The PDK used here is IHP SG13G2 with a modified .lib file: the timing, capacitance and power values were changed, while the .lef, .gds and wire RC files are unchanged. All results below are for the modified .lib, and differ from what the original PDK gives.

[config.mk]
export PLATFORM = ihp-sg13g2
export DESIGN_NAME = display_timing_480p
export DESIGN_NICKNAME = d
export VERILOG_FILES = /design/src/rtl/display_timing_pkg.sv /design/src/rtl/display_timing_480p_pix_ce.sv /design/src/rtl/display_timing_480p.sv
export SDC_FILE = /design/constraint.sdc
export NUM_CORES = 1
export LEC_CHECK = 0
export BUFFER_PORTS_ARGS = -buffer_cell sg13g2_buf_1
export CAP_MARGIN = 25
export CORE_ASPECT_RATIO = 1.5
export CORE_MARGIN = 20
export CORE_UTILIZATION = 55
export CTS_BUF_LIST = sg13g2_buf_8
export DETAILED_ROUTE_END_ITERATION = 10
export GPL_TIMING_DRIVEN = 0
export LIB_FILES = /design/modified/sg13g2_stdcell_typ_1p20V_25C.lib
export PLACE_DENSITY = 0.82
export SETUP_SLACK_MARGIN = 0.2
export SLEW_MARGIN = 25
export SYNTH_ARGS = -nofsm -noshare
export SYNTH_HDL_FRONTEND = slang
export SYNTH_SLANG_ARGS = --single-unit
[constraint.sdc]
create_clock -name clk_100m -period 7.7 [get_ports clk_100m]
set_input_delay 1.925 -clock clk_100m [delete_from_list [all_inputs] [get_ports clk_100m]]
set_output_delay 1.925 -clock clk_100m [all_outputs]
set_load 0.01 [all_outputs]
[src/rtl/display_timing_pkg.sv]
// Shared 480p timing constants, FSM state encoding and a window-compare helper
// for the display timing generator.
package display_timing_pkg;

  localparam int H_RES_480  = 640;
  localparam int H_FP_480   = 16;
  localparam int H_SYNC_480 = 96;
  localparam int H_BP_480   = 48;
  localparam int H_TOT_480  = H_RES_480 + H_FP_480 + H_SYNC_480 + H_BP_480;

  localparam int V_RES_480  = 480;
  localparam int V_FP_480   = 10;
  localparam int V_SYNC_480 = 2;
  localparam int V_BP_480   = 33;
  localparam int V_TOT_480  = V_RES_480 + V_FP_480 + V_SYNC_480 + V_BP_480;

  typedef enum logic [1:0] {
    ST_IDLE  = 2'd0,
    ST_RUN   = 2'd1,
    ST_DRAIN = 2'd2
  } state_t;

  // True when lo <= pos < hi.
  function automatic logic in_window(input logic [9:0] pos,
                                     input logic [9:0] lo,
                                     input logic [9:0] hi);
    return (pos >= lo) && (pos < hi);
  endfunction

endpackage

[src/rtl/display_timing_480p_pix_ce.sv]
// Pixel clock-enable generator: free-running divide-by-CE_DIV counter whose
// registered pix_stb marks the last system-clock cycle of each pixel period.
module pix_ce_gen
  import display_timing_pkg::*;
#(
  parameter int CE_DIV = 4
) (
  input  logic clk_100m,
  input  logic rst,
  output logic pix_stb
);

  localparam int DW = $clog2(CE_DIV);
  localparam logic [DW-1:0] DIV_LAST = DW'(CE_DIV - 1);
  localparam logic [DW-1:0] DIV_PRE  = DW'(CE_DIV - 2);
  localparam logic [DW-1:0] DIV_ONE  = DW'(1);

  logic [DW-1:0] div_r;

  // Divider and strobe; pix_stb is raised one cycle early so it lines up with div_r == CE_DIV-1.
  always_ff @(posedge clk_100m or posedge rst) begin
    if (rst) begin
      div_r   <= '0;
      pix_stb <= 1'b0;
    end else begin
      if (div_r == DIV_LAST) begin
        div_r <= '0;
      end else begin
        div_r <= div_r + DIV_ONE;
      end
      pix_stb <= (div_r == DIV_PRE);
    end
  end

endmodule

[src/rtl/display_timing_480p.sv]
// Display timing generator with run/idle control that starts and stops video
// only on frame boundaries; all pixel-rate outputs update after pix_stb.
module display_timing_480p
  import display_timing_pkg::*;
#(
  parameter int   H_RES  = H_RES_480,
  parameter int   H_FP   = H_FP_480,
  parameter int   H_SYNC = H_SYNC_480,
  parameter int   H_BP   = H_BP_480,
  parameter int   V_RES  = V_RES_480,
  parameter int   V_FP   = V_FP_480,
  parameter int   V_SYNC = V_SYNC_480,
  parameter int   V_BP   = V_BP_480,
  parameter logic H_POL  = 1'b0,
  parameter logic V_POL  = 1'b0,
  parameter int   CE_DIV = 4,
  parameter int   FC_W   = 16
) (
  input  logic            clk_100m,
  input  logic            rst,
  input  logic            en,
  output logic            pix_stb,
  output logic [9:0]      sx,
  output logic [9:0]      sy,
  output logic            hsync,
  output logic            vsync,
  output logic            de,
  output logic            line_start,
  output logic            frame_start,
  output logic            vblank_start,
  output logic            running,
  output logic [FC_W-1:0] frame_count
);

  localparam int H_TOT = H_RES + H_FP + H_SYNC + H_BP;
  localparam int V_TOT = V_RES + V_FP + V_SYNC + V_BP;

  localparam logic [9:0] H_LAST    = 10'(H_TOT - 1);
  localparam logic [9:0] V_LAST    = 10'(V_TOT - 1);
  localparam logic [9:0] H_ACT     = 10'(H_RES);
  localparam logic [9:0] V_ACT     = 10'(V_RES);
  localparam logic [9:0] H_SYNC_LO = 10'(H_RES + H_FP);
  localparam logic [9:0] H_SYNC_HI = 10'(H_RES + H_FP + H_SYNC);
  localparam logic [9:0] V_SYNC_LO = 10'(V_RES + V_FP);
  localparam logic [9:0] V_SYNC_HI = 10'(V_RES + V_FP + V_SYNC);
  localparam logic [FC_W-1:0] FC_ONE = FC_W'(1'b1);

  state_t     state_r;
  state_t     state_nxt_s;
  logic [9:0] sx_nxt_s;
  logic [9:0] sy_nxt_s;
  logic       last_px_s;
  logic       frame_done_s;
  logic       active_nxt_s;

  pix_ce_gen #(.CE_DIV(CE_DIV)) u_pix_ce (
    .clk_100m (clk_100m),
    .rst      (rst),
    .pix_stb  (pix_stb)
  );

  // Next state and next raster position; counters hold while idle.
  always_comb begin
    state_nxt_s  = state_r;
    sx_nxt_s     = sx;
    sy_nxt_s     = sy;
    last_px_s    = (sx == H_LAST) && (sy == V_LAST);
    frame_done_s = 1'b0;

    case (state_r)
      ST_IDLE: begin
        if (pix_stb && en) begin
          state_nxt_s = ST_RUN;
        end else begin
          state_nxt_s = ST_IDLE;
        end
      end
      ST_RUN: begin
        if (!en) begin
          state_nxt_s = ST_DRAIN;
        end else begin
          state_nxt_s = ST_RUN;
        end
      end
      ST_DRAIN: begin
        // A re-request wins over the end-of-frame stop.
        if (en) begin
          state_nxt_s = ST_RUN;
        end else if (pix_stb && last_px_s) begin
          state_nxt_s = ST_IDLE;
        end else begin
          state_nxt_s = ST_DRAIN;
        end
      end
      default: begin
        state_nxt_s = ST_IDLE;
      end
    endcase

    if (pix_stb && (state_r != ST_IDLE)) begin
      frame_done_s = last_px_s;
      if (sx == H_LAST) begin
        sx_nxt_s = 10'd0;
        if (sy == V_LAST) begin
          sy_nxt_s = 10'd0;
        end else begin
          sy_nxt_s = sy + 10'd1;
        end
      end else begin
        sx_nxt_s = sx + 10'd1;
      end
    end else begin
      frame_done_s = 1'b0;
    end

    active_nxt_s = (state_nxt_s != ST_IDLE);
  end

  // Registered raster state and video outputs, all derived from the next position.
  always_ff @(posedge clk_100m or posedge rst) begin
    if (rst) begin
      state_r     <= ST_IDLE;
      sx          <= 10'd0;
      sy          <= 10'd0;
      hsync       <= ~H_POL;
      vsync       <= ~V_POL;
      de          <= 1'b0;
      running     <= 1'b0;
      frame_count <= '0;
    end else begin
      state_r <= state_nxt_s;
      sx      <= sx_nxt_s;
      sy      <= sy_nxt_s;
      hsync   <= (active_nxt_s && in_window(sx_nxt_s, H_SYNC_LO, H_SYNC_HI)) ? H_POL : ~H_POL;
      vsync   <= (active_nxt_s && in_window(sy_nxt_s, V_SYNC_LO, V_SYNC_HI)) ? V_POL : ~V_POL;
      de      <= active_nxt_s && (sx_nxt_s < H_ACT) && (sy_nxt_s < V_ACT);
      running <= active_nxt_s;
      if (frame_done_s) begin
        frame_count <= frame_count + FC_ONE;
      end else begin
        frame_count <= frame_count;
      end
    end
  end

  assign line_start   = pix_stb & running & (sx == 10'd0);
  assign frame_start  = line_start & (sy == 10'd0);
  assign vblank_start = line_start & (sy == V_ACT);

endmodule

[ihp-sg13g2_excerpts/config.mk]
# From ihp-sg13g2/config.mk (excerpt)
# The design's config.mk overrides what is set with ?=.
export DONT_USE_CELLS += \
sg13g2_lgcp_1 \
sg13g2_sighold \
sg13g2_slgcp_1 \
sg13g2_dfrbp_2
export CORE_MARGIN ?= 17.5
export PLACE_DENSITY ?= 0.65
export MIN_ROUTING_LAYER    ?= Metal2
export MAX_ROUTING_LAYER    ?= Metal5
[ihp-sg13g2_excerpts/tech.lef]
# From ihp-sg13g2/lef/sg13g2_tech.lef (excerpt)
LAYER Metal1
  TYPE ROUTING ;
  DIRECTION HORIZONTAL ;
  PITCH 0.42 ;
  WIDTH 0.16 ;
END Metal1
LAYER Metal2
  TYPE ROUTING ;
  DIRECTION VERTICAL ;
  PITCH 0.48 ;
  WIDTH 0.20 ;
END Metal2
LAYER Metal3
  TYPE ROUTING ;
  DIRECTION HORIZONTAL ;
  PITCH 0.42 ;
  WIDTH 0.20 ;
END Metal3
LAYER Metal4
  TYPE ROUTING ;
  DIRECTION VERTICAL ;
  PITCH 0.48 ;
  WIDTH 0.20 ;
END Metal4
LAYER Metal5
  TYPE ROUTING ;
  DIRECTION HORIZONTAL ;
  PITCH 0.42 ;
  WIDTH 0.20 ;
END Metal5
# From ihp-sg13g2/lef/sg13g2_stdcell.lef (excerpt)
SITE CoreSite
  CLASS CORE ;
  SIZE 0.48 BY 3.78 ;
END CoreSite
[ihp-sg13g2_excerpts/setRC.tcl]
# From ihp-sg13g2/setRC.tcl (excerpt)
# kohm/um and pF/um, for estimates until the routed wires are extracted.
set_layer_rc -layer Metal2 -resistance 2.53519E-03 -capacitance 1.69121E-04
set_layer_rc -layer Metal3 -resistance 1.54329E-03 -capacitance 1.82832E-04
set_layer_rc -layer Metal4 -resistance 6.31424E-04 -capacitance 1.66454E-04
set_layer_rc -layer Metal5 -resistance 6.84051E-04 -capacitance 8.57431E-05
set_wire_rc -signal -resistance 2.07259E-03 -capacitance 1.73072E-04
set_wire_rc -clock -resistance 2.48603E-03 -capacitance 1.44812E-04
[ihp-sg13g2_excerpts/modified/cells.lib]
/* modified .lib: these are not the original PDK's values */
/* An excerpt, not the whole library; the values are the modified ones that the flow read. It holds,
   for a selection of cell families, the type with the most total area after synthesis of run 1. It
   also covers part of the worst setup path after synthesis of run 1. Some of that path's arcs have
   their delay table, with only the index points near the path's slews and loads. The other tables
   are samples, cut to their first index points. Other cells, attributes and tables are omitted. */
/* /design/modified/sg13g2_stdcell_typ_1p20V_25C.lib (modified) */
library (sg13g2_stdcell_typ_1p20V_25C) {
  delay_model : table_lookup;
  capacitive_load_unit (1,pf);
  leakage_power_unit : "1pW";
  time_unit : "1ns";
  voltage_unit : "1V";
  nom_voltage : 1.2;
  power_lut_template (POWER_7x7ds1) {
    variable_1 : input_transition_time;
    variable_2 : total_output_net_capacitance;
  }
  lu_table_template (TIMING_DELAY_7x7ds1) {
    variable_1 : input_net_transition;
    variable_2 : total_output_net_capacitance;
  }
  power_lut_template (passive_POWER_7x1ds1) {
    variable_1 : input_transition_time;
  }
  cell (sg13g2_a21oi_1) {
    area : 9.072;
    cell_leakage_power : 91.5816;
    pin (Y) {
      direction : "output";
      function : "!((A1*A2)+B1)";
      timing () {
        related_pin : "A1";
        timing_sense : negative_unate;
        timing_type : combinational;
        cell_rise (TIMING_DELAY_7x7ds1) {
          index_1 ("0.0186, 0.0966, 0.174");
          index_2 ("0.001, 0.0234");
          values ( \
            "0.0487866, 0.185851", \
            "0.0755537, 0.219608", \
            "0.0902061, 0.24799" \
          );
        }
      }
    }
    pin (A1) {
      direction : "input";
      capacitance : 0.0036167;
    }
    pin (A2) {
      direction : "input";
      capacitance : 0.00365939;
    }
    pin (B1) {
      direction : "input";
      capacitance : 0.00345395;
    }
  }
  cell (sg13g2_and3_1) {
    area : 12.7008;
    cell_leakage_power : 130.529;
    pin (X) {
      direction : "output";
      function : "(A*B*C)";
      timing () {
        related_pin : "A";
        timing_sense : positive_unate;
        timing_type : combinational;
        cell_rise (TIMING_DELAY_7x7ds1) {
          index_1 ("0.0186, 0.0966, 0.174");
          index_2 ("0.001, 0.0234, 0.039");
          values ( \
            "0.101587, 0.187024, 0.236702", \
            "0.137521, 0.223534, 0.273538", \
            "0.163679, 0.251427, 0.301456" \
          );
        }
      }
    }
    pin (A) {
      direction : "input";
      capacitance : 0.00291608;
    }
    pin (B) {
      direction : "input";
      capacitance : 0.00289157;
    }
    pin (C) {
      direction : "input";
      capacitance : 0.00290085;
    }
  }
  cell (sg13g2_buf_8) {
    area : 23.5872;
    cell_leakage_power : 353.272;
    pin (X) {
      direction : "output";
      function : "A";
      timing () {
        related_pin : "A";
        timing_sense : positive_unate;
        timing_type : combinational;
        cell_rise (TIMING_DELAY_7x7ds1) {
          index_1 ("0.0186, 0.0966");
          index_2 ("0.001, 0.1872");
          values ( \
            "0.0821295, 0.189205", \
            "0.137707, 0.246512" \
          );
        }
      }
    }
    pin (A) {
      direction : "input";
      capacitance : 0.00753789;
    }
  }
  cell (sg13g2_dfrbpq_1) {
    area : 48.9888;
    cell_leakage_power : 285.889;
    pin (Q) {
      direction : "output";
      function : "IQ";
      timing () {
        related_pin : "CLK";
        timing_sense : non_unate;
        timing_type : rising_edge;
        cell_fall (TIMING_DELAY_7x7ds1) {
          index_1 ("0.0186, 0.0966");
          index_2 ("0.0234, 0.039");
          values ( \
            "0.401507, 0.467964", \
            "0.473958, 0.540678" \
          );
        }
      }
    }
    pin (CLK) {
      direction : "input";
      capacitance : 0.00329592;
      internal_power () {
        rise_power (passive_POWER_7x1ds1) {
          index_1 ("0.0186, 0.0966");
          values ( \
            "0.012041, 0.0116199" \
          );
        }
      }
    }
    pin (D) {
      direction : "input";
      capacitance : 0.00168935;
    }
    pin (RESET_B) {
      direction : "input";
      capacitance : 0.00605313;
    }
    ff (IQ,IQN) {
      clear : "RESET_B'";
      clocked_on : "CLK";
      next_state : "D";
    }
  }
  cell (sg13g2_inv_1) {
    area : 5.4432;
    cell_leakage_power : 28.3514;
    pin (Y) {
      direction : "output";
      function : "!(A)";
      timing () {
        related_pin : "A";
        timing_sense : negative_unate;
        timing_type : combinational;
        cell_rise (TIMING_DELAY_7x7ds1) {
          index_1 ("0.0186, 0.0966");
          index_2 ("0.001, 0.0234, 0.039");
          values ( \
            "0.0217986, 0.0899907, 0.135825", \
            "0.0422234, 0.135022, 0.182683" \
          );
        }
      }
    }
    pin (A) {
      direction : "input";
      capacitance : 0.00249468;
    }
  }
  cell (sg13g2_mux2_1) {
    area : 18.144;
    cell_leakage_power : 209.388;
    pin (X) {
      direction : "output";
      function : "(!S*A0)+(S*A1)";
      timing () {
        related_pin : "A0";
        timing_sense : positive_unate;
        timing_type : combinational;
        cell_rise (TIMING_DELAY_7x7ds1) {
          index_1 ("0.0186, 0.0966");
          index_2 ("0.001, 0.0234");
          values ( \
            "0.131419, 0.248891", \
            "0.190493, 0.30852" \
          );
        }
      }
    }
    pin (A0) {
      direction : "input";
      capacitance : 0.00261372;
    }
    pin (A1) {
      direction : "input";
      capacitance : 0.00271153;
    }
    pin (S) {
      direction : "input";
      capacitance : 0.00474729;
    }
  }
  cell (sg13g2_nand3_1) {
    area : 9.072;
    pin (Y) {
      direction : "output";
      function : "!(A*B*C)";
      timing () {
        related_pin : "B";
        timing_sense : negative_unate;
        timing_type : combinational;
        cell_fall (TIMING_DELAY_7x7ds1) {
          index_1 ("0.3294, 0.6408");
          index_2 ("0.001, 0.0234");
          values ( \
            "0.193658, 0.499814", \
            "0.245524, 0.641016" \
          );
        }
      }
    }
    pin (A) {
      direction : "input";
      capacitance : 0.00273578;
    }
    pin (B) {
      direction : "input";
      capacitance : 0.00285902;
    }
    pin (C) {
      direction : "input";
      capacitance : 0.00283021;
    }
  }
  cell (sg13g2_nand3b_1) {
    area : 12.7008;
    pin (Y) {
      direction : "output";
      function : "!(!A_N*B*C)";
      timing () {
        related_pin : "C";
        timing_sense : negative_unate;
        timing_type : combinational;
        cell_fall (TIMING_DELAY_7x7ds1) {
          index_1 ("0.174, 0.3294");
          index_2 ("0.001, 0.0234");
          values ( \
            "0.165127, 0.409905", \
            "0.202908, 0.482558" \
          );
        }
      }
    }
    pin (A_N) {
      direction : "input";
      capacitance : 0.00211143;
    }
    pin (B) {
      direction : "input";
      capacitance : 0.00282444;
    }
    pin (C) {
      direction : "input";
      capacitance : 0.00284035;
    }
  }
  cell (sg13g2_nand4_1) {
    area : 10.8864;
    cell_leakage_power : 59.5217;
    pin (Y) {
      direction : "output";
      function : "!(A*B*C*D)";
    }
    pin (A) {
      direction : "input";
      capacitance : 0.00272748;
    }
    pin (B) {
      direction : "input";
      capacitance : 0.00285982;
    }
    pin (C) {
      direction : "input";
      capacitance : 0.00287762;
    }
    pin (D) {
      direction : "input";
      capacitance : 0.00284937;
    }
  }
  cell (sg13g2_nor2_1) {
    area : 7.2576;
    cell_leakage_power : 49.7541;
    pin (Y) {
      direction : "output";
      function : "!(A+B)";
      timing () {
        related_pin : "A";
        timing_sense : negative_unate;
        timing_type : combinational;
        cell_rise (TIMING_DELAY_7x7ds1) {
          index_1 ("0.0966, 0.174, 0.3294, 0.6408");
          index_2 ("0.001, 0.0234");
          values ( \
            "0.123348, 0.383595", \
            "0.14752, 0.434648", \
            "0.177105, 0.524452", \
            "0.212765, 0.666898" \
          );
        }
      }
      internal_power () {
        related_pin : "B";
        rise_power (POWER_7x7ds1) {
          index_1 ("0.0186, 0.0966");
          index_2 ("0.001, 0.0234");
          values ( \
            "0.00152439, 0.00180951", \
            "0.00146746, 0.00163666" \
          );
        }
      }
    }
    pin (A) {
      direction : "input";
      capacitance : 0.00249336;
    }
    pin (B) {
      direction : "input";
      capacitance : 0.00239363;
    }
  }
  cell (sg13g2_nor4_1) {
    area : 10.8864;
    pin (Y) {
      direction : "output";
      function : "!(A+B+C+D)";
      timing () {
        related_pin : "B";
        timing_sense : negative_unate;
        timing_type : combinational;
        cell_rise (TIMING_DELAY_7x7ds1) {
          index_1 ("0.174, 0.3294");
          index_2 ("0.001, 0.0234, 0.039");
          values ( \
            "0.287255, 0.799209, 1.14555", \
            "0.3317, 0.874589, 1.22258" \
          );
        }
      }
      timing () {
        related_pin : "D";
        timing_sense : negative_unate;
        timing_type : combinational;
        cell_rise (TIMING_DELAY_7x7ds1) {
          index_1 ("0.0186, 0.0966, 0.174, 0.3294");
          index_2 ("0.001, 0.0234");
          values ( \
            "0.134011, 0.640486", \
            "0.179992, 0.688381", \
            "0.215706, 0.739333", \
            "0.267391, 0.847756" \
          );
        }
      }
    }
    pin (A) {
      direction : "input";
      capacitance : 0.00244913;
    }
    pin (B) {
      direction : "input";
      capacitance : 0.00246246;
    }
    pin (C) {
      direction : "input";
      capacitance : 0.00243731;
    }
    pin (D) {
      direction : "input";
      capacitance : 0.00232272;
    }
  }
  cell (sg13g2_o21ai_1) {
    area : 9.072;
    cell_leakage_power : 91.1808;
    pin (Y) {
      direction : "output";
      function : "!((A1+A2)*B1)";
      timing () {
        related_pin : "A1";
        timing_sense : negative_unate;
        timing_type : combinational;
        cell_rise (TIMING_DELAY_7x7ds1) {
          index_1 ("0.0186, 0.0966");
          index_2 ("0.001, 0.0234, 0.039");
          values ( \
            "0.0955833, 0.319787, 0.473307", \
            "0.136348, 0.366126, 0.520051" \
          );
        }
      }
    }
    pin (A1) {
      direction : "input";
      capacitance : 0.00350641;
    }
    pin (A2) {
      direction : "input";
      capacitance : 0.00347422;
    }
    pin (B1) {
      direction : "input";
      capacitance : 0.00333802;
    }
  }
  cell (sg13g2_or2_1) {
    area : 9.072;
    cell_leakage_power : 57.4475;
    pin (X) {
      direction : "output";
      function : "(A+B)";
      timing () {
        related_pin : "A";
        timing_sense : positive_unate;
        timing_type : combinational;
        cell_rise (TIMING_DELAY_7x7ds1) {
          index_1 ("0.0186, 0.0966, 0.174");
          index_2 ("0.001, 0.0234");
          values ( \
            "0.106533, 0.231224", \
            "0.176772, 0.302453", \
            "0.222069, 0.349393" \
          );
        }
      }
    }
    pin (A) {
      direction : "input";
      capacitance : 0.00232062;
    }
    pin (B) {
      direction : "input";
      capacitance : 0.00215929;
    }
  }
  cell (sg13g2_xnor2_1) {
    area : 14.5152;
    cell_leakage_power : 169.447;
    pin (Y) {
      direction : "output";
      function : "!(A^B)";
      timing () {
        related_pin : "A";
        timing_sense : non_unate;
        timing_type : combinational;
        cell_rise (TIMING_DELAY_7x7ds1) {
          index_1 ("0.0186, 0.0966");
          index_2 ("0.001, 0.0234");
          values ( \
            "0.0854019, 0.292672", \
            "0.128642, 0.343175" \
          );
        }
      }
      internal_power () {
        related_pin : "B";
        rise_power (POWER_7x7ds1) {
          index_1 ("0.0186, 0.0966");
          index_2 ("0.001, 0.0234");
          values ( \
            "0.00668191, 0.00665414", \
            "0.00639867, 0.0065311" \
          );
        }
      }
    }
    pin (A) {
      direction : "input";
      capacitance : 0.00618397;
    }
    pin (B) {
      direction : "input";
      capacitance : 0.00559714;
    }
  }
}
The following results are with the modified .lib, not the original.
# Cells and area after synthesis of run 1, for the excerpt's cell types
# synth_cell_usage
cell,n,area_um2
dfrbpq_1,45,2204.5
xnor2_1,18,261.3
nor2_1,20,145.2
nand4_1,11,119.8
nand3_1,12,108.9
o21ai_1,12,108.9
inv_1,14,76.2
nor4_1,6,65.3
and3_1,5,63.5
nand3b_1,4,50.8
a21oi_1,3,27.2
or2_1,3,27.2
buf_8,1,23.6
mux2_1,1,18.1
types not in the excerpt (13),53,589.7
total,208,3890.1

# Worst setup path after synthesis of run 1, arc by arc
# Ideal clock, no wire load.
# synth_path_start
kind,reg2out
launch_clock_arrival_ns,0.0000
# synth_arcs
cell,arc,edges,input_slew_ns,fanout,load_cap_pF,cell_delay_ns
dfrbpq_1,CLK to Q,rise to fall,0.0000,8,0.0324,0.4227
nor4_1,B to Y,fall to rise,0.2027,1,0.0030,0.3406
nand3b_1,C to Y,rise to fall,0.2432,1,0.0022,0.1964
nor4_1,D to Y,fall to rise,0.1058,2,0.0130,0.4566
nand3_1,B to Y,rise to fall,0.5236,2,0.0048,0.2882
nor2_1,A to Y,fall to rise,0.2079,1,0.0100,0.2746
# synth_path_end
arrival_time_ns,1.9793
required_time_ns,5.7750
path_slack_ns,3.7957

The following results are with the modified .lib, not the original.
==> results.json, run 1 <==
{
  "worstRegToRegCells": 7,
  "startpoint_type": "flop",
  "start_util_pct": 58.07,
  "pwr-share-comb_pct": 4.3,
  "drv_slew": 0,
  "cp.required_ns": 5.78,
  "grt_max_degree": 9,
  "finalSetupTns_ns": 0,
  "grt_pass1_wl_mm": 10.29,
  "die_h_microns": 143,
  "critPathCaptureType": "output port",
  "synth_cells": 208,
  "numClockSinks": 45,
  "worst-path-max-fanout": 8,
  "cts_tree": "done",
  "core_area_sq_mm": 0.006699,
  "fin_crit_sh_pct": 58.81,
  "yosysSeqAreaShare_pct": 56.67,
  "crit_path_end": "frame_start",
  "clock.fmax_ghz": 0.2208,
  "power.total_uw": 506.7,
  "hold_viol": 0,
  "p_clk_share_pct": 22.9,
  "boundaryPins": 47,
  "grt_usage_pct": 6.192,
  "cts.clk_slew.worst_paths_ns": 0.04,
  "routedWlPerCell_microns": 23.70,
  "num_antenna_cells": 0,
  "crit_start": "sx[4]",
  "first_iter_violations": 108,
  "cts_max_level": 3,
  "p_int_uw": 426.1,
  "drive_gt1_share_pct": 5.091,
  "outcome": "finished, final reports clean",
  "syn_area_sq_mm": 0.003890,
  "nets": 277,
  "cts_resized": 0,
  "dp_hpwl_mm": 5.133,
  "slew_headroom_pct": 79.23,
  "cts_hold_buf": 0,
  "yosysWarnings": 1,
  "first_global_vias": 1645,
  "post-route-min-period_ns": 4.528,
  "areaGrowthSynthToFinish_pct": 16.14,
  "synth_nets": 211,
  "final_cell_mix": "buf_1 (56), dfrbpq_1 (45), nor2_1 (20)",
  "cts_root_buffer": "buf_8",
  "cp.arrival_ns": 2.60,
  "switching_share_pct": 15.88,
  "cts_buffer_depth": 2,
  "place.port_buffers": 46,
  "multi_input_area_sq_mm": 0.001564,
  "std_cell_rows": 26,
  "timing.rr.start": "sy[1]",
  "synth_cell_types": 27,
  "drc": 0,
  "switchingPower_uw": 80.48,
  "fp.dieArea_sq_mm": 0.01554,
  "cts_made_buffers": 9,
  "leakage_uw": 0.08591,
  "hp-class": "flop to flop",
  "finalClockSkew_ns": 0.003831,
  "wl_mm": 6.517,
  "setup_viol": 0,
  "gp_congestion": 0.5144,
  "final_common_cell": "buf_1",
  "crit_type": "flop to output port",
  "peakVddDrop_v": 0.0009320,
  "antenna_found_initial": 0,
  "nWellTaps": 0,
  "cts_setup_buffers": 0,
  "n_fill_cell": 304,
  "p_per_area_mw_per_mm2": 112.2,
  "ys_ff_latch": 45,
  "synth_area_per_cell_sq_um": 18.70,
  "die_w_microns": 108.7,
  "grt_setup_unrepaired": "false",
  "gr-total-overflow": 0,
  "ff_latch_area_sq_mm": 0.002205,
  "worstMarginPinSlew_ns": 0.5208,
  "clk_latency_ns": 0.26,
  "maxCapViolations": 0,
  "vias": 1635,
  "rrSetupSlack_ns": 4.49,
  "r2r_end": "frame_count[10]",
  "drv_fanout": 0,
  "viasPerCell": 5.945,
  "firstDrtPassIters": 4,
  "seqPwrFrac_pct": 72.8,
  "ant_nets": 0
}
[power groups by stage]
stage	registers (uW)	clock network [uW]	logic, uW
after global routing	370	128	24.3
after detailed placement	374	0	22.7
after floorplan	375	0	11.0
final	369	116	22.0
after CTS	369	119	22.8
after global placement	374	0	21.0
[metrics by stage]
step	hold WS, ns	util (%)	setup WS, ns	std cells	cell area, sq um
floorplan	0.4633	-	3.796	208	3890
global placement	0.4823	63.06	3.494	254	4224
detailed placement	0.5007	64.03	3.326	263	4289
CTS	0.5282	67.44	2.997	275	4518
global route	0.5415	67.44	2.782	275	4518
finish	0.5210	67.44	3.172	275	4518
[metal layers]
metal | vias to the layer above | global-route usage [%] | wire length [microns] | share of wire (%)
Metal1 | 879 | - | - | -
Metal3 | 30 | 8.866 | 2728 | 42
Metal2 | 726 | 17.22 | 3588 | 55
Metal5 | - | 0 | 0 | 0
Metal4 | 0 | 0 | 199 | 3.1
[area by class of cell]
cell class	instances	area share [%]
buffer	3	1.004
clock buffer	9	4.699
clock inverter	3	0.3614
multi-input combinational	146	34.62
sequential	45	48.80
timing repair buffer	55	8.835
inverter	14	1.687
[synthesized netlist by cell type, drive strengths merged]
library cell  number  area (sq um)
xnor2             18         261.3
and3               5         63.50
nand3b             4         50.80
xor2              14         203.2
nand4             11         119.8
a21oi              3         27.22
inv               14         76.20
nor2b              2         18.14
nor2              20         145.2
dfrbpq            45          2204
nor4               7         87.09
nand2b             3         27.22
nand3             12         108.9
buf                3         45.36
nand2             16         116.1
a221oi             1         14.52
mux2               1         18.14
o21ai             12         108.9
and2               6         54.43
or3                1         12.70
and4               4         58.06
nor3               3         41.73
or2                3         27.22
[critical path, cell delays in order, from the launching register on]
cell and delay, ns:
dfrbpq_1 0.49, nor4_1 0.41, nand3b_1 0.25, nor4_1 0.49, nand3_1 0.30, nor2_1 0.20, buf_1 0.20
[worst min path at each step]
stage / start / endpoint / slack (ns) / depth (start not counted)
after floorplan: u_pix_ce.div_r[0] / u_pix_ce.div_r[0] / 0.46 / 1
after global placement: u_pix_ce.div_r[0] / u_pix_ce.div_r[0] / 0.48 / 1
after detailed placement: u_pix_ce.div_r[0] / u_pix_ce.div_r[0] / 0.50 / 1
after CTS: u_pix_ce.div_r[0] / u_pix_ce.div_r[0] / 0.53 / 1
after global routing: u_pix_ce.div_r[0] / u_pix_ce.div_r[0] / 0.54 / 1
final: u_pix_ce.div_r[0] / u_pix_ce.div_r[0] / 0.52 / 1
[sequential cells by signal, summed over array words and instances (netlist names)]
| name | flops |
|---|---|
| de | 1 |
| frame_count | 16 |
| hsync | 1 |
| running | 1 |
| state_r | 2 |
| sx | 10 |
| sy | 10 |
| u_pix_ce.div_r | 2 |
| u_pix_ce.pix_stb | 1 |
| vsync | 1 |
[kinds of logic (layout without fill, tap and decap cells)]
group / count (synthesis) / count (layout) / share of synthesized area, %
AOI/OAI and AO/OA: 16 / 16 / 3.871
xor gates and xnor gates: 32 / 32 / 11.94
buffers and inverters: 17 / 84 / 3.125
DFF: 45 / 45 / 56.67
muxes: 1 / 1 / 0.4664
and+or+nand+nor: 97 / 97 / 23.93
(Power assumes the default switching activity.)
==> inputs of run 2 (changes only) <==
--- a/config.mk
+++ b/config.mk
@@ -9,12 +9,12 @@
 export CAP_MARGIN = 25
 export CORE_ASPECT_RATIO = 1.5
 export CORE_MARGIN = 20
-export CORE_UTILIZATION = 55
+export CORE_UTILIZATION = 51
 export CTS_BUF_LIST = sg13g2_buf_8
 export DETAILED_ROUTE_END_ITERATION = 10
 export GPL_TIMING_DRIVEN = 0
 export LIB_FILES = /design/modified/sg13g2_stdcell_typ_1p20V_25C.lib
-export PLACE_DENSITY = 0.82
+export PLACE_DENSITY = 0.8
 export SETUP_SLACK_MARGIN = 0.2
 export SLEW_MARGIN = 25
 export SYNTH_ARGS = -nofsm -noshare
==> constraint.sdc (replaced) <==
create_clock -name clk_100m -period 3.7 [get_ports clk_100m]
set_input_delay 0.925 -clock clk_100m [delete_from_list [all_inputs] [get_ports clk_100m]]
set_output_delay 0.925 -clock clk_100m [all_outputs]
set_load 0.01 [all_outputs]
The following results are with the modified .lib, not the original.
==> run 2 against run 1 <==
- core utilization shrank 4.5 points
- first-iteration DRC count grew 4.6%
- clock power grew 110%
- highest routed layer unchanged
==> results.json, run 2 (synthesis gave the netlist of run 1 again) <==
{
  "wl_metal3_mm": 2.666,
  "drv_fanout": 0,
  "crit_buf_inv": 1,
  "gp_congestion": 0.5044,
  "cts_tree": "done",
  "cts_max_level": 3,
  "vias": 1648,
  "viasPerCell": 5.928,
  "grt_pass1_wl_mm": 11.04,
  "outcome": "finished, final reports clean",
  "peakVddDrop_v": 0.002131,
  "p_per_area_mw_per_mm2": 231.9,
  "cts.clk_slew.worst_paths_ns": 0.05,
  "placedCellCount": 264,
  "start_util_pct": 53.65,
  "fin_cells": 278,
  "setup_viol": 0,
  "std_cell_rows": 27,
  "clk_latency_ns": 0.26,
  "placed_area_sq_mm": 0.004297,
  "fin_crit_sh_pct": 91.25,
  "leakage_uw": 0.09896,
  "holdWs_ns": 0.5139,
  "place.port_buffers": 46,
  "hp-class": "flop to flop",
  "first_global_vias": 1661,
  "firstDrtPassIters": 4,
  "drc": 0,
  "gr-total-overflow": 0,
  "die_w_microns": 111.3,
  "startpoint_type": "flop",
  "boundaryPins": 47,
  "fp.dieArea_sq_mm": 0.01636,
  "core_area_sq_mm": 0.007250,
  "crit_path_max_incr_delay_ns": 0.50,
  "grt_usage_pct": 6.297,
  "drv_slew": 0,
  "final_cell_area_sq_mm": 0.004563,
  "num_antenna_cells": 0,
  "crit_type": "flop to output port",
  "die_h_microns": 147.0,
  "path_delay_family": "simple AND/OR/NAND/NOR gates",
  "final_common_cell": "buf_1",
  "worstMarginPinSlew_ns": 0.5370,
  "cts_hold_buf": 0,
  "top_regs": "frame_count (16), sx (10), sy (10)",
  "finalSetupTns_ns": 0,
  "top_layer_used": "Metal4",
  "routedWlPerCell_microns": 24.94,
  "slew_headroom_pct": 78.58,
  "antenna_found_initial": 0,
  "path_cells": "nor4_2 -> nand3b_1 -> nor4_2 -> nand3_1 -> nor2_1 -> buf_1",
  "areaGrowthSynthToFinish_pct": 17.30,
  "cts_made_buffers": 9,
  "worst-path-max-fanout": 8,
  "top_register": "frame_count",
  "grt_max_degree": 9,
  "crit_top_cell": "nor4_2",
  "cts_root_buffer": "buf_8",
  "drive_gt1_share_pct": 6.115,
  "finalClockSkew_ns": 0.003652,
  "largest_reg_flops": 16,
  "final_cell_mix": "buf_1 (58), dfrbpq_1 (45), nor2_1 (20)",
  "cts_buffer_depth": 2,
  "dp_hpwl_mm": 5.368,
  "nets": 280,
  "wl_metal2_mm": 4.145,
  "ant_nets": 0,
  "nWellTaps": 0,
  "critPathCaptureType": "output port",
  "maxCapViolations": 0,
  "cp.required_ns": 2.77,
  "cp.arrival_ns": 2.45,
  "final_util_pct": 62.94,
  "clock.fmax_ghz": 0.2962,
  "critPathSlowestCell": "dfrbpq_1",
  "numClockSinks": 45,
  "hold_viol": 0,
  "wl_metal4_microns": 122,
  "first_iter_violations": 113,
  "wl_mm": 6.933,
  "grt_setup_unrepaired": "false",
  "post-route-min-period_ns": 3.376
}
[run 2: cell count changes in the layout (fill, tap and decap cells not counted), sizes merged]
cell / before / now
buf: 67 / 70
[run 2: layout make-up]
cell class | count | area [sq um]
Buffer | 3 | 45.36
Multi-Input combinational cell | 146 | 1586
Clock buffer | 9 | 212.3
Sequential cell | 45 | 2205
Inverter | 14 | 76.20
Fill cell | 369 | 2687
Timing Repair Buffer | 58 | 422.8
Clock inverter | 3 | 16.33
[run 2: per-layer routing]
metal	vias up	GRT usage [%]
Metal3	27	8.625
Metal4	0	0
Metal2	734	17.74
Metal5	-	0
Metal1	887	-
[run 2: per-stage QoR]
step / worst slack (ns) / power, uW
floorplan: 0.7398 / 802.9
global placement: 0.2252 / 822.3
detailed placement: 0.3695 / 823.6
CTS: 0.2765 / 1063
global route: 0.2101 / 1091
finish: 0.3237 / 1058
[run 2: timing repair]
item,in CTS,in global routing
setup buffers,0,2
gates resized for setup,1,1
endpoints found under the setup margin,2,5
endpoints found under the hold margin,0,0
pin swaps,0,2
[run 2: where the power goes]
part	switching [uW]	internal, uW
sequential	18.4	750
clock	125	120
combinational	26.9	18.6
total	170	888
[run 2: path summary, 6_finish.rpt]
check                             startpoint                end  slack [ns]  cells past startpoint
max                                    sx[4]        frame_start        0.32                      6
min                        u_pix_ce.div_r[0]  u_pix_ce.div_r[0]        0.51                      1
max reg2reg                            sy[1]    frame_count[10]        0.56                      8
min reg2reg                u_pix_ce.div_r[0]  u_pix_ce.div_r[0]        0.51                      1
max in group asynchronous                rst              sy[1]        1.81                      4
min in group asynchronous                rst              vsync        1.29                      3
[run 2: worst register-to-register path, delay by kind of cell, from the launching register on]
family                    cells  stage delay (ns)
xor gates and xnor gates      1             0.26
buffers and inverters         2             0.59
DFF                           1             0.47
and+or+nand+nor               5             1.52
==> inputs of run 3 (changes only) <==
--- a/config.mk
+++ b/config.mk
@@ -9,12 +9,12 @@
 export CAP_MARGIN = 25
 export CORE_ASPECT_RATIO = 1.5
 export CORE_MARGIN = 20
-export CORE_UTILIZATION = 51
+export CORE_UTILIZATION = 55
 export CTS_BUF_LIST = sg13g2_buf_8
 export DETAILED_ROUTE_END_ITERATION = 10
 export GPL_TIMING_DRIVEN = 0
 export LIB_FILES = /design/modified/sg13g2_stdcell_typ_1p20V_25C.lib
-export PLACE_DENSITY = 0.8
+export PLACE_DENSITY = 0.82
 export SETUP_SLACK_MARGIN = 0.2
 export SLEW_MARGIN = 25
 export SYNTH_ARGS = -nofsm -noshare
==> constraint.sdc (replaced) <==
create_clock -name clk_100m -period 3.35 [get_ports clk_100m]
set_input_delay 0.8375 -clock clk_100m [delete_from_list [all_inputs] [get_ports clk_100m]]
set_output_delay 0.8375 -clock clk_100m [all_outputs]
set_load 0.01 [all_outputs]
The following results are with the modified .lib, not the original.
==> run 3 against run 2 <==
- cell area grew 1.9%
- total power grew 11%
- global-route usage is essentially flat
- final cell count grew 3.2%
- via count grew 4.2%
- die area shrank 5.0%
- sequential cell count is the same
- highest routed layer unchanged
==> results.json, run 3 (synthesis gave the netlist of run 1 again) <==
{
  "final_util_pct": 69.42,
  "cts_max_level": 3,
  "worstMarginPinSlew_ns": 0.4598,
  "grt_pass1_wl_mm": 10.40,
  "timing.rr.start": "sy[1]",
  "ant_nets": 0,
  "fp.dieArea_sq_mm": 0.01554,
  "firstDrtPassIters": 4,
  "finalClockSkew_ns": 0.003829,
  "min_path_cells": 1,
  "start_util_pct": 58.07,
  "std_cell_rows": 26,
  "hp-class": "flop to flop",
  "cp.arrival_ns": 2.15,
  "p_int_uw": 983.1,
  "slew_headroom_pct": 81.66,
  "core_area_sq_mm": 0.006699,
  "dp_hpwl_mm": 5.133,
  "clk_latency_ns": 0.26,
  "top_regs": "frame_count (16), sx (10), sy (10)",
  "final_cell_mix": "buf_1 (63), dfrbpq_1 (42), nor2_1 (19)",
  "rrSetupSlack_ns": 0.37,
  "nWellTaps": 0,
  "drive_gt1_share_pct": 8.711,
  "drc": 0,
  "cts_root_buffer": "buf_8",
  "grt_usage_pct": 6.253,
  "cts_hold_buf": 0,
  "cts_made_buffers": 9,
  "num_antenna_cells": 0,
  "startpoint_type": "flop",
  "die_h_microns": 143,
  "outcome": "finished, final reports clean",
  "r2r_end": "frame_count[12]",
  "p_clk_share_pct": 22.8,
  "wl_mm": 6.771,
  "cts_tree": "done",
  "min_from": "u_pix_ce.div_r[0]",
  "fin_crit_sh_pct": 89.19,
  "p_per_area_mw_per_mm2": 252.0,
  "first_global_vias": 1658,
  "grt_max_degree": 9,
  "viasPerCell": 5.986,
  "peakVddDrop_v": 0.002162,
  "drv_fanout": 0,
  "setup_viol": 0,
  "top_register": "frame_count",
  "nets": 289,
  "maxCapViolations": 0,
  "drv_slew": 0,
  "cts.clk_slew.worst_paths_ns": 0.05,
  "finalSetupTns_ns": 0,
  "leakage_uw": 0.08238,
  "first_iter_violations": 142,
  "holdWs_ns": 0.5200,
  "grt_setup_unrepaired": "true",
  "gp_congestion": 0.5144,
  "worstRegToRegCells": 8,
  "crit_type": "flop to output port",
  "seqPwrFrac_pct": 72.4,
  "antenna_found_initial": 0,
  "largest_reg_flops": 16,
  "areaGrowthSynthToFinish_pct": 19.54,
  "post-route-min-period_ns": 2.988,
  "hold_viol": 0,
  "boundaryPins": 47,
  "vias": 1718,
  "cts_buffer_depth": 2,
  "switchingPower_uw": 188.8,
  "die_w_microns": 108.7,
  "holdPathEnd": "u_pix_ce.div_r[0]",
  "worst-path-max-fanout": 4,
  "numClockSinks": 45,
  "gr-total-overflow": 0,
  "routedWlPerCell_microns": 23.59,
  "critPathCaptureType": "output port",
  "clock.fmax_ghz": 0.3347,
  "cp.required_ns": 2.51,
  "place.port_buffers": 46,
  "switching_share_pct": 16.11,
  "final_common_cell": "buf_1",
  "pwr-share-comb_pct": 4.8
}
-- run 3: cell types whose count changed in the layout (fill, tap and decap cells not counted) --
cell	change
buf_4	+1
buf_2	+3
nor2_1	-1
nor2_2	+1
dfrbpq_2	+3
dfrbpq_1	-3
buf_1	+5
-- run 3: what timing repair did --
item | CTS | global route
pin swaps | 4 | 6
gates resized for setup | 4 | 5
setup buffers | 3 | 9
endpoints found under the setup margin | 6 | 9
-- run 3: power by group through the flow --
stage | Sequential, uW | Combinational (uW) | Clock (uW)
floorplan | 862 | 25.3 | 0
global placement | 859 | 48.3 | 0
detailed placement | 859 | 52.1 | 0
CTS | 850 | 54.4 | 274
global route | 851 | 61.7 | 294
finish | 848 | 56.5 | 267
-- run 3: cell type report --
type / instances / area, sq um
plain buffers: 3 / 45.36
clock buffers: 9 / 212.3
inverters: 14 / 76.20
flip-flops and latches: 45 / 2210
clock inverters: 3 / 16.33
multi-input cells: 146 / 1589
fillers: 301 / 2048
repair buffers: 67 / 500.8
-- run 3: critical path: stages (launching register included) --
cell and delay [ns]:
dfrbpq_1 0.41, nor4_2 0.29, nand3b_1 0.25, nor4_2 0.30
nand3_1 0.26, nor2_1 0.18, buf_1 0.20
-- run 3: stage by stage --
step | setup WS [ns] | power, uW | area [sq um] | std cells
6_report | 0.3621 | 1172 | 4650 | 287
2_1_floorplan | 0.3898 | 886.8 | 3890 | 208
4_1_cts | 0.2010 | 1179 | 4567 | 278
3_3_place_gp | -0.2057 | 907.2 | 4224 | 254
3_5_place_dp | 0.06374 | 910.9 | 4289 | 263
5_1_grt | 0.1540 | 1206 | 4650 | 287
-- run 3: worst max-delay path by stage --
stage,cells after the start,slack (ns),from,endpoint
6_report,6,0.36,sx[3],frame_start
5_1_grt,6,0.15,sx[2],frame_start
4_1_cts,6,0.20,sx[1],frame_start
3_3_place_gp,7,-0.21,state_r[0],frame_count[9]
2_1_floorplan,7,0.39,sy[0],frame_count[8]
3_5_place_dp,6,0.06,sx[4],frame_start
-- run 3: routing by layer --
layer / vias up / track usage [%] / wire, microns / part of all wire [%]
Metal3: 40 / 8.797 / 2750 / 41
Metal4: 0 / 0 / 213 / 3.1
Metal2: 775 / 17.60 / 3807 / 56
Metal1: 903 / - / - / -
Metal5: - / 0 / 0 / 0
